--- config.mk ---
export PLATFORM = ihp-sg13g2
export DESIGN_NAME = slot_buffer
export DESIGN_NICKNAME = d
export VERILOG_FILES = /design/src/rtl/slot_buffer.sv
export SDC_FILE = /design/constraint.sdc
export NUM_CORES = 1
export LEC_CHECK = 0
export BUFFER_PORTS_ARGS = -buffer_cell sg13g2_buf_1
export CAP_MARGIN = 20
export CORE_AREA = 18 18 227 147
export DETAILED_ROUTE_END_ITERATION = 10
export DIE_AREA = 0 0 245 165
export PLACE_DENSITY = 0.71
export SYNTH_ARGS = -nofsm -noshare
export SYNTH_HDL_FRONTEND = slang
export SYNTH_SLANG_ARGS = --single-unit
--- constraint.sdc ---
create_clock -name clk -period 2.7 [get_ports clk]
set_input_delay 0.27 -clock clk [delete_from_list [all_inputs] [get_ports clk]]
set_output_delay 0.27 -clock clk [all_outputs]
set_load 0.1 [all_outputs]
--- src/rtl/slot_buffer.sv ---
// Slot-allocated holding buffer with fixed-priority pop pick. Writes and pops land at the next clk edge; outputs are combinational from state.
// Backpressure: wr_ready drops when every slot is live, and writes made then are dropped; rd_en is ignored while empty.
`ifndef Enable
`define Enable 1'b1
`endif
`ifndef Disable
`define Disable 1'b0
`endif

module slot_buffer #(
   parameter int DATA = 32,
   parameter int IN   = 4,
   parameter bit MSB  = `Enable
) (
   input  logic                      clk,
   input  logic                      reset,
   input  logic                      flush,
   input  logic                      wr_en,
   input  logic [DATA-1:0]           wr_data,
   output logic                      wr_ready,
   input  logic                      rd_en,
   output logic                      rd_valid,
   output logic [IN-1:0]             rd_pos,
   output logic [DATA-1:0]           rd_data,
   output logic [IN-1:0]             entry_valid,
   output logic [DATA*IN-1:0]        entry_data,
   output logic [$clog2(IN+1)-1:0]   count
);

   localparam int CW = $clog2(IN+1);

   logic [IN-1:0]   valid_q;
   logic [IN-1:0]   valid_d;
   logic [DATA-1:0] data_q [IN];
   logic [CW-1:0]   count_q;
   logic [CW-1:0]   count_d;
   logic [IN-1:0]   wr_slot;
   logic [IN-1:0]   pick;
   logic [DATA-1:0] rd_mux;
   logic            wr_acc;
   logic            rd_acc;

   // Free-slot search looks only at the registered bitmap, so a slot being
   // popped this cycle is not yet eligible for the concurrent write.
   always_comb begin
      wr_slot = '0;
      for (int i = IN - 1; i >= 0; i--) begin
         if (!valid_q[i]) begin
            wr_slot    = '0;
            wr_slot[i] = 1'b1;
         end
      end
   end

   always_comb begin
      pick = '0;
      if (MSB) begin
         for (int i = 0; i < IN; i++) begin
            if (valid_q[i]) begin
               pick    = '0;
               pick[i] = 1'b1;
            end
         end
      end else begin
         for (int i = IN - 1; i >= 0; i--) begin
            if (valid_q[i]) begin
               pick    = '0;
               pick[i] = 1'b1;
            end
         end
      end
   end

   always_comb begin
      rd_mux = '0;
      for (int i = 0; i < IN; i++) begin
         rd_mux = rd_mux | (data_q[i] & {DATA{pick[i]}});
      end
   end

   assign wr_ready    = ~(&valid_q);
   assign rd_valid    = |valid_q;
   assign rd_pos      = pick;
   assign rd_data     = rd_mux;
   assign entry_valid = valid_q;
   assign count       = count_q;

   assign wr_acc = wr_en & wr_ready & ~flush;
   assign rd_acc = rd_en & rd_valid & ~flush;

   for (genvar g = 0; g < IN; g++) begin : g_edata
      assign entry_data[DATA*g +: DATA] = data_q[g];
   end

   always_comb begin
      valid_d = valid_q;
      count_d = count_q;
      if (flush) begin
         valid_d = '0;
         count_d = '0;
      end else begin
         if (rd_acc) valid_d = valid_d & ~pick;
         if (wr_acc) valid_d = valid_d | wr_slot;
         case ({wr_acc, rd_acc})
            2'b10:   count_d = count_q + CW'(1);
            2'b01:   count_d = count_q - CW'(1);
            default: count_d = count_q;
         endcase
      end
   end

   // Popping only clears the valid bit; slot data persists until overwritten.
   always_ff @(posedge clk) begin
      if (reset) begin
         valid_q <= '0;
         count_q <= '0;
         for (int i = 0; i < IN; i++) data_q[i] <= '0;
      end else begin
         valid_q <= valid_d;
         count_q <= count_d;
         if (wr_acc) begin
            for (int i = 0; i < IN; i++) begin
               if (wr_slot[i]) data_q[i] <= wr_data;
            end
         end
      end
   end

endmodule

Word-level counts from Yosys, hierarchy flattened
Memory sizes are Yosys's and may differ from the RTL's.
Cells that the tools add are included.
{ "word_totals": {"n_memories": 1, "latchBits": 0, "regBits": 7, "wordCells": 65, "romBits": 0, "out_inout_bits": 173, "inputBits": 37, "mem_bits_rw": 128} }
{ "memory_table": {"columns": ["memory", "words", "word_bits", "rd", "rd_clocked_by_memory_dff", "wr", "line", "rtl"], "rows": [
  ["data_q", 4, 32, 4, 0, 4, "34", "logic [DATA-1:0] data_q [IN];"]
]} }
{ "op_classes": {"n_shift": 0, "n_bitwise": 20, "eq_ne": 2, "order_cmp": 0, "mul": 0, "n_div": 0, "n_addsub": 2, "muxes": 34, "n_reduce_logical": 4} }
{ "op_table": {"columns": ["operator", "n"], "rows": [
  ["$and A32 B32 Y32", 4],
  ["$mux W32", 4],
  ["$or A32 B32 Y32", 3],
  ["$mux W4", 10],
  ["$mux W1", 19],
  ["$pmux W3 S2", 1],
  ["$and A1 B1 Y1", 4],
  ["$and A4 B4 Y4", 1],
  ["$not A4 Y4", 1],
  ["$or A1 B1 Y1", 4],
  ["$or A4 B4 Y4", 1],
  ["$reduce_and A4 Y1", 1],
  ["$reduce_or A4 Y1", 1],
  ["$add A3 B1 Y3 const B", 1],
  ["$sub A3 B1 Y3 const B", 1],
  ["$eq A2 B1 Y1 const B", 1],
  ["$eq A2 B2 Y1 const B", 1],
  ["$not A1 Y1", 2],
  ["$reduce_bool A2 Y1", 1],
  ["$reduce_or A2 Y1", 1]
]} }

Logic depth before layout (Yosys ltp)
Gate-level depths: netlist of run 1.
{ "depth": {"word_depth": 10, "mapped_depth": 7, "mapped_depth_nobuf": 4} }

Worst setup path before layout of run 1
Ideal clock, no wire load.
{ "synth_timing": {"path_kind": "flip-flop to flip-flop", "startpoint": "reg valid_q[1], in the netlist entry_valid[1]", "endpoint": "reg count_q[1], in the netlist count[1]", "t_arrival_ps": 2274, "setup_slack_ps": 304, "required_ps": 2578, "path_buffers": 1, "stages_incl_launch_ff": 6, "synth_period_minus_slack_ps": 2396, "setup_time_ps": 122, "path_cell_list": "dfrbpq_1 > buf_8 > nand4_1 > a221oi_1 > mux2_1 > mux2_1"} }
{ "synth_between": {"elab_chain_len": 6, "elab_cells_between_ends": 11} }
{ "synth_rtl": {"columns": ["item", "line", "rtl"], "rows": [
  ["start: declaration", "32", "logic [IN-1:0] valid_q;"],
  ["start signal: assignment", "119", "valid_q <= valid_d;"],
  ["$reduce_and A4 Y1 (*)", "81", "assign wr_ready = ~(&valid_q);"],
  ["$not A1 Y1 (*)", "81", null],
  ["named net wr_ready", "20", "output logic wr_ready,"],
  ["$and A1 B1 Y1 (*) (2 in a row)", "88", "assign wr_acc = wr_en & wr_ready & ~flush;"],
  ["$eq A2 B1 Y1 / $eq A2 B2 Y1 (equally long branches)", "104", "case ({wr_acc, rd_acc})"],
  ["$pmux W3 S2 / $reduce_bool A2 Y1 (equally long branches)", null, null],
  ["end signal: assignment", "120", "count_q <= count_d;"],
  ["end: declaration", "35", "logic [CW-1:0] count_q;"]
]} }
The timed path passes the listed nets; every way through them passes the cells marked *.
A chain may end at the register's enable or synchronous reset.

Worst setup path in the final report of run 1
{ "layout_timing": {"startpoint": "reg valid_q[1], in the netlist entry_valid[1]", "endpoint": "out rd_data[0]"} }
{ "layout_between": {"elab_chain_len": 7, "elab_cells_between_ends": 8} }
{ "layout_rtl": {"columns": ["item", "line", "rtl"], "rows": [
  ["$mux W4 (*) (3 in a row)", "59", "if (valid_q[i]) begin"],
  ["$and A32 B32 Y32", "77", "rd_mux = rd_mux | (data_q[i] & {DATA{pick[i]}});"],
  ["$or A32 B32 Y32 (*) (3 in a row)", "77", null],
  ["end: declaration", "24", "output logic [DATA-1:0] rd_data,"]
]} }
Every way passes the cells marked *; elsewhere a longest branch is shown, timed or not.

==> flow_summary_export.csv, run 1 <==
group,metric,value,unit
floorplanning,die_w,245,um
grt,grt_max_degree,17,
grt,grt_pass1_vias,6522,
grt,grt_overflow,0,
layout,n_antenna_cell,0,
run_status,outcome,"complete, but fails checks",
cts,clock_latency,0.36,ns
floorplanning,core,26000,um2
grt,grt_pass1_wl,46.8,mm
timing,max_freq,431,MHz
timing,whs,0.117,ns
pwr,p_per_area,352,nW/um2
synthesis,synth-seq-cells,135,
floorplanning,io-pin-count,210,
synthesis,syn_avg_cell_area,16.0,um2
layout,design_area,15900,um2
floorplanning,taps,0,
timing,drv_fanout,1,
route,drt_pass1_iterations,5,
synthesis,ys_top_cells_by_count,"nand2_1 (184), dfrbpq_1 (135), o21ai_1 (99)",
job,drv_cap,0,
floorplanning,start_util,45.0,%
cts,postCtsHoldBufs,0,
synthesis,ys_warn_count,1,
cts,cts_buffers,49,
cts,cts_tree,"done",
timing,fin_crit_sh,85.9,%
critical_path,slowest_delay,0.45,ns
pwr,power.leakage,704,nW
timing,tightestPinTransition,0.555,ns
route,route.vias.total,6261,
critical_path,crit_path_frequent_cell,"buf_1",
grt,antenna_found_initial,0,
layout,nets,1183,
cts,h-tree-depth,5,
synthesis,synth_cell_type_count,22,
grt,grtUsageTotal,10.0,%
cts,cts_sinks,135,
critical_path,crit_arrival,2.05,ns
timing,hold_viol,0,
critical_path,endpoint_kind,"primary output",
timing,fin_crit,2.32,ns
timing,finClkSkew,0.00650,ns
floorplanning,row_count,33,
pwr,total_power,5.58,mW
hold_path,hp-class,"in -> reg",
route,ant_nets,0,
pwr,ir_drop,5.30,mV
critical_path,cp_data_required_time,2.43,ns
critical_path,critPathLaunchType,"register",
cts,root_buffer,"buf_8",
route,drc,0,
critical_path,crit_chain,"nand2b_1, nor3_1, buf_1, buf_1, a22oi_1, o21ai_1, buf_2",
timing,fin_tns_setup,0,ns
cts,post-cts-setup-buffers,0,
cts,cts_resized,0,
placement,dpl.hpwl,24.0,mm
floorplanning,fp.dieArea,40400,um2
placement,place_area,14300,um2
run_status,violations,"max-fanout violations",
placement,io_buffers,209,
synthesis,synth_top_cell_area_share,56.6,%
synthesis,syn-cell-area,11700,um2
route,vias_per_cell,5.44,
timing,finalSetupViolations,0,
timing,rsz0062_at_grt,"false",
timing,slew_headroom,77.9,%
route,wl_per_cell,26.5,um
synthesis,yosysMostFrequentCell,"nand2_1",
synthesis,yosys-top-cells-area,"dfrbpq_1 (57%), nand2_1 (11%), o21ai_1 (7.7%)",
cts,path_clk_slew,0.02,ns
synthesis,ys.flop_type,"dfrbpq_1",
cts,cts_buffer_depth,3,
route,totalWireLength,30.5,mm
synthesis,syn_inst,732,
floorplanning,fp.dieH,165,um
critical_path,worst_path_max_delay_cell,"nor3_1",
layout,syn_to_final_growth,35.7,%
synthesis,synth_top_area_cell,"dfrbpq_1",
route,drt-initial-drc-count,346,
critical_path,cp_max_fo,8,
placement,gp_congestion,0.552,
critical_path,crit_type,"reg -> out",
timing,drv_slew,0,
layout,drive_above_1_share,6.60,%
synthesis,yosysSeqAreaShare,56.6,%
==> cell type report <==
type | instances | area, um2
fillers | 1447 | 10100
flip-flops and latches | 135 | 6610
multi-input cells | 494 | 4320
repair buffers | 293 | 2190
clock buffers | 49 | 1500
tie cells | 135 | 980
inverters | 38 | 207
clock inverters | 7 | 38.1
==> cells in the final DEF (no fill, tap or decap) <==
master	n
buf_1	268
nand2_1	184
dfrbpq_1	135
tiehi	135
o21ai_1	99
a21oi_1	68
a22oi_1	65
inv_1	45
nand2b_1	44
buf_8	34
buf_2	24
buf_16	16
nor2_1	12
and2_1	5
or2_1	3
a221oi_1	3
mux2_1	3
nor3_1	2
nor4_2	2
nand4_1	1
or4_1	1
nor2b_1	1
or3_1	1
==> worst max-delay path, delay by kind of cell, from the launching register on <==
family / cells / cell delay, ns
AND/OR/NAND/NOR: 2 / 0.56
AO/OA/AOI/OAI: 2 / 0.17
buffers and inverters: 3 / 0.80
flip-flops: 1 / 0.18
==> flip-flops by register name, summed over array words and instances, names as in the netlist <==
| name | cells |
|---|---|
| count | 3 |
| data_q | 128 |
| entry_valid | 4 |
==> power breakdown <==
part           internal [mW]  switching (mW)
Combinational         0.0462           0.246
Sequential              2.75          0.0188
Clock                   1.76           0.756
==> path summary, 6_finish.rpt <==
path,from,to,slack (ns),cells past startpoint
worst max-delay path,entry_valid[1]$_SDFF_PP0_,rd_data[0],0.38,7
worst min-delay path,wr_data[3],data_q[0][3]$_SDFFCE_PN0P_,0.12,3
worst max register to register,entry_valid[1]$_SDFF_PP0_,data_q[2][17]$_SDFFCE_PN0P_,0.93,7
worst min register to register,data_q[0][2]$_SDFFCE_PN0P_,data_q[0][2]$_SDFFCE_PN0P_,0.31,2
==> per-stage QoR <==
step	util, %	worst slack, ns	instances
floorplan	-	0.304	866
global placement	55.1	0.880	1095
detailed placement	55.1	0.774	1095
CTS	61.0	0.381	1151
global route	61.0	0.184	1151
finish	61.0	0.379	1151
==> kinds of logic (layout without fill, tap and decap cells) <==
family	Yosys count	count (layout)	synth area share, %
AND/OR/NAND/NOR	256	256	17.1
other	1	135	0.0621
buffers and inverters	102	387	6.32
flip-flops	135	135	56.6
multiplexers	3	3	0.466
AO/OA/AOI/OAI	235	235	19.4
==> metal layers <==
metal | track usage [%] | wire, um | vias up
Metal1 | - | - | 3271
Metal3 | 16.9 | 14600 | 136
Metal5 | 0 | 26 | -
Metal2 | 23.9 | 15100 | 2849
Metal4 | 0.0900 | 773 | 5
(Power assumes the default switching activity.)
==> run 2: changes to the inputs <==
Settings changed: CORE_AREA 18 18 227 147 to 18 18 204 133, DIE_AREA 0 0 245 165 to 0 0 222 151, PLACE_DENSITY 0.71 to 0.88.
==> run 2 against run 1 <==
Net effect:
- the flow still finishes with violations (max-fanout violations)
- clock-buffer cell count unchanged
- first-iteration DRC count increased by 34%
- final area increased by 0.17%
- non-clock buffer count increased by 1
- flip-flop and latch count unchanged
- clock power about the same
- worst hold slack got worse by 0.036 ns
- critical path type unchanged
- highest routed layer unchanged
==> flow_summary_export.csv, run 2 (synthesis results as in run 1) <==
group,metric,value,unit
layout,nets,1184,
timing,hold_viol,0,
timing,finalSetupViolations,0,
timing,finClkSkew,0.0102,ns
timing,max_freq,449,MHz
cts,cts_tree,"done",
pwr,ir_drop,5.10,mV
floorplanning,start_util,55.5,%
grt,antenna_found_initial,0,
layout,n_antenna_cell,0,
critical_path,worst-path-buf-inv,4,
floorplanning,die_w,222,um
job,drv_cap,0,
grt,grt_overflow,0,
floorplanning,taps,0,
placement,dpl.hpwl,24.4,mm
pwr,power.leakage,416,nW
critical_path,cp_data_required_time,2.43,ns
critical_path,crit_family,"buffers and inverters",
critical_path,crit_type,"reg -> out",
run_status,violations,"max-fanout violations",
grt,grtUsagemetal4,0.163,%
route,drt_pass1_iterations,5,
critical_path,endpoint_kind,"primary output",
cts,cts_buffers,49,
pwr,netSwitchingFraction,18.2,%
grt,grtUsageTotal,12.4,%
timing,rsz0062_at_grt,"false",
grt,grt_busiest_layer,"Metal2",
layout,regArea,6610,um2
placement,gp_congestion,0.541,
cts,postCtsHoldBufs,0,
layout,design_area,15900,um2
floorplanning,fp.dieH,151,um
pwr,internal-power,4.56,mW
pwr,seq_power_share,49.7,%
cts,cts_sinks,135,
timing,slew_headroom,79.0,%
run_status,outcome,"complete, but fails checks",
layout,largest_register_ff_count,128,
critical_path,slowest_delay,0.31,ns
hold_path,whs_path_depth,2,
layout,n_fill_cell,966,
layout,final_common_cell,"buf_1",
timing,drv_slew,0,
timing,fin_tns_setup,0,ns
critical_path,critPathLaunchType,"register",
route,wl_per_cell,27.2,um
grt,metal2_usage,30.1,%
layout,regMostFlops,"data_q",
critical_path,worst_path_max_delay_cell,"buf_1",
route,totalWireLength,31.3,mm
route,drt-initial-drc-count,464,
floorplanning,fp.dieArea,33500,um2
floorplanning,io-pin-count,210,
hold_path,hp-class,"in -> reg",
layout,final_cell_mix,"buf_1 (264), nand2_1 (184), dfrbpq_1 (135), tiehi (135), o21ai_1 (99)",
route,drc,0,
critical_path,crit_chain,"buf_2, nor3_1, buf_1, buf_1, a22oi_1, o21ai_1, buf_2",
route,route.vias.total,6519,
layout,post-route-util,75.4,%
pwr,p_clk_share,44.9,%
grt,grt_pass1_vias,6543,
cts,post-cts-setup-buffers,0,
cts,path_clk_slew,0.03,ns
pwr,p_per_area,351,nW/um2
grt,grt_max_degree,17,
layout,multi_input_area,4320,um2
cts,h-tree-depth,5,
timing,whs,0.0812,ns
cts,root_buffer,"buf_8",
pwr,power.switching,1.01,mW
grt,grtUsagemetal3,20.5,%
placement,io_buffers,209,
timing,fin_crit,2.23,ns
cts,cts_buffer_depth,3,
layout,drive_above_1_share,7.03,%
cts,clock_latency,0.37,ns
route,vias_per_cell,5.66,
grt,grt_pass1_wl,47.6,mm
critical_path,critical_path_depth,7,
critical_path,crit_arrival,1.96,ns
floorplanning,core,21100,um2
cts,cts_resized,0,
layout,syn_to_final_growth,35.9,%
timing,drv_fanout,1,
route,ant_nets,0,
placement,place_area,14300,um2
timing,tightestPinTransition,0.526,ns
floorplanning,row_count,30,
timing,fin_crit_sh,82.6,%
pwr,combPwrFrac,5.3,%
critical_path,cp_max_fo,8,
critical_path,rr_worst_depth,7,
==> run 2: layout make-up <==
| type | count | share of cell area, % |
|---|---|---|
| Clock inverter | 7 | 0.240 |
| Sequential cell | 135 | 41.6 |
| Clock buffer | 49 | 9.47 |
| Multi-Input combinational cell | 494 | 27.2 |
| Inverter | 38 | 1.30 |
| Timing Repair Buffer | 294 | 13.9 |
| Tie cell | 135 | 6.17 |
==> run 2: routing by layer <==
metal	part of all wire (%)	routed length (um)
Metal5	0.080	25
Metal4	3.9	1210
Metal3	47	14600
Metal2	49	15400
==> run 2: worst paths after layout <==
path                                                  from                           to  slack, ns
worst min-delay path                                 reset   data_q[3][1]$_SDFFCE_PN0P_       0.08
worst max-delay path             entry_valid[2]$_SDFF_PP0_                  rd_data[15]       0.47
worst max register to register   entry_valid[0]$_SDFF_PP0_  data_q[2][20]$_SDFFCE_PN0P_       0.93
worst min register to register  data_q[2][0]$_SDFFCE_PN0P_   data_q[2][0]$_SDFFCE_PN0P_       0.31
==> run 2: metrics by stage <==
stage | setup WS (ns) | power (mW) | cells
after detailed placement | 0.829 | 3.08 | 1096
after floorplan | 0.304 | 3.00 | 866
after global placement | 0.931 | 3.08 | 1096
after global routing | 0.339 | 5.70 | 1152
after CTS | 0.443 | 5.57 | 1152
final | 0.471 | 5.57 | 1152
==> run 2: power by group through the flow <==
stage	combinational, mW	sequential (mW)	clock (mW)
2_1_floorplan	0.103	2.90	0
3_3_place_gp	0.287	2.79	0
3_5_place_dp	0.290	2.79	0
4_1_cts	0.292	2.77	2.50
5_1_grt	0.316	2.77	2.61
6_report	0.297	2.77	2.51
==> run 2: worst register-to-register path: stages (launching register included) <==
cell      delay [ns]
dfrbpq_1        0.19
buf_1           0.18
nand2_1         0.16
or2_1           0.17
o21ai_1         0.43
buf_2           0.26
buf_2           0.17
o21ai_1         0.08
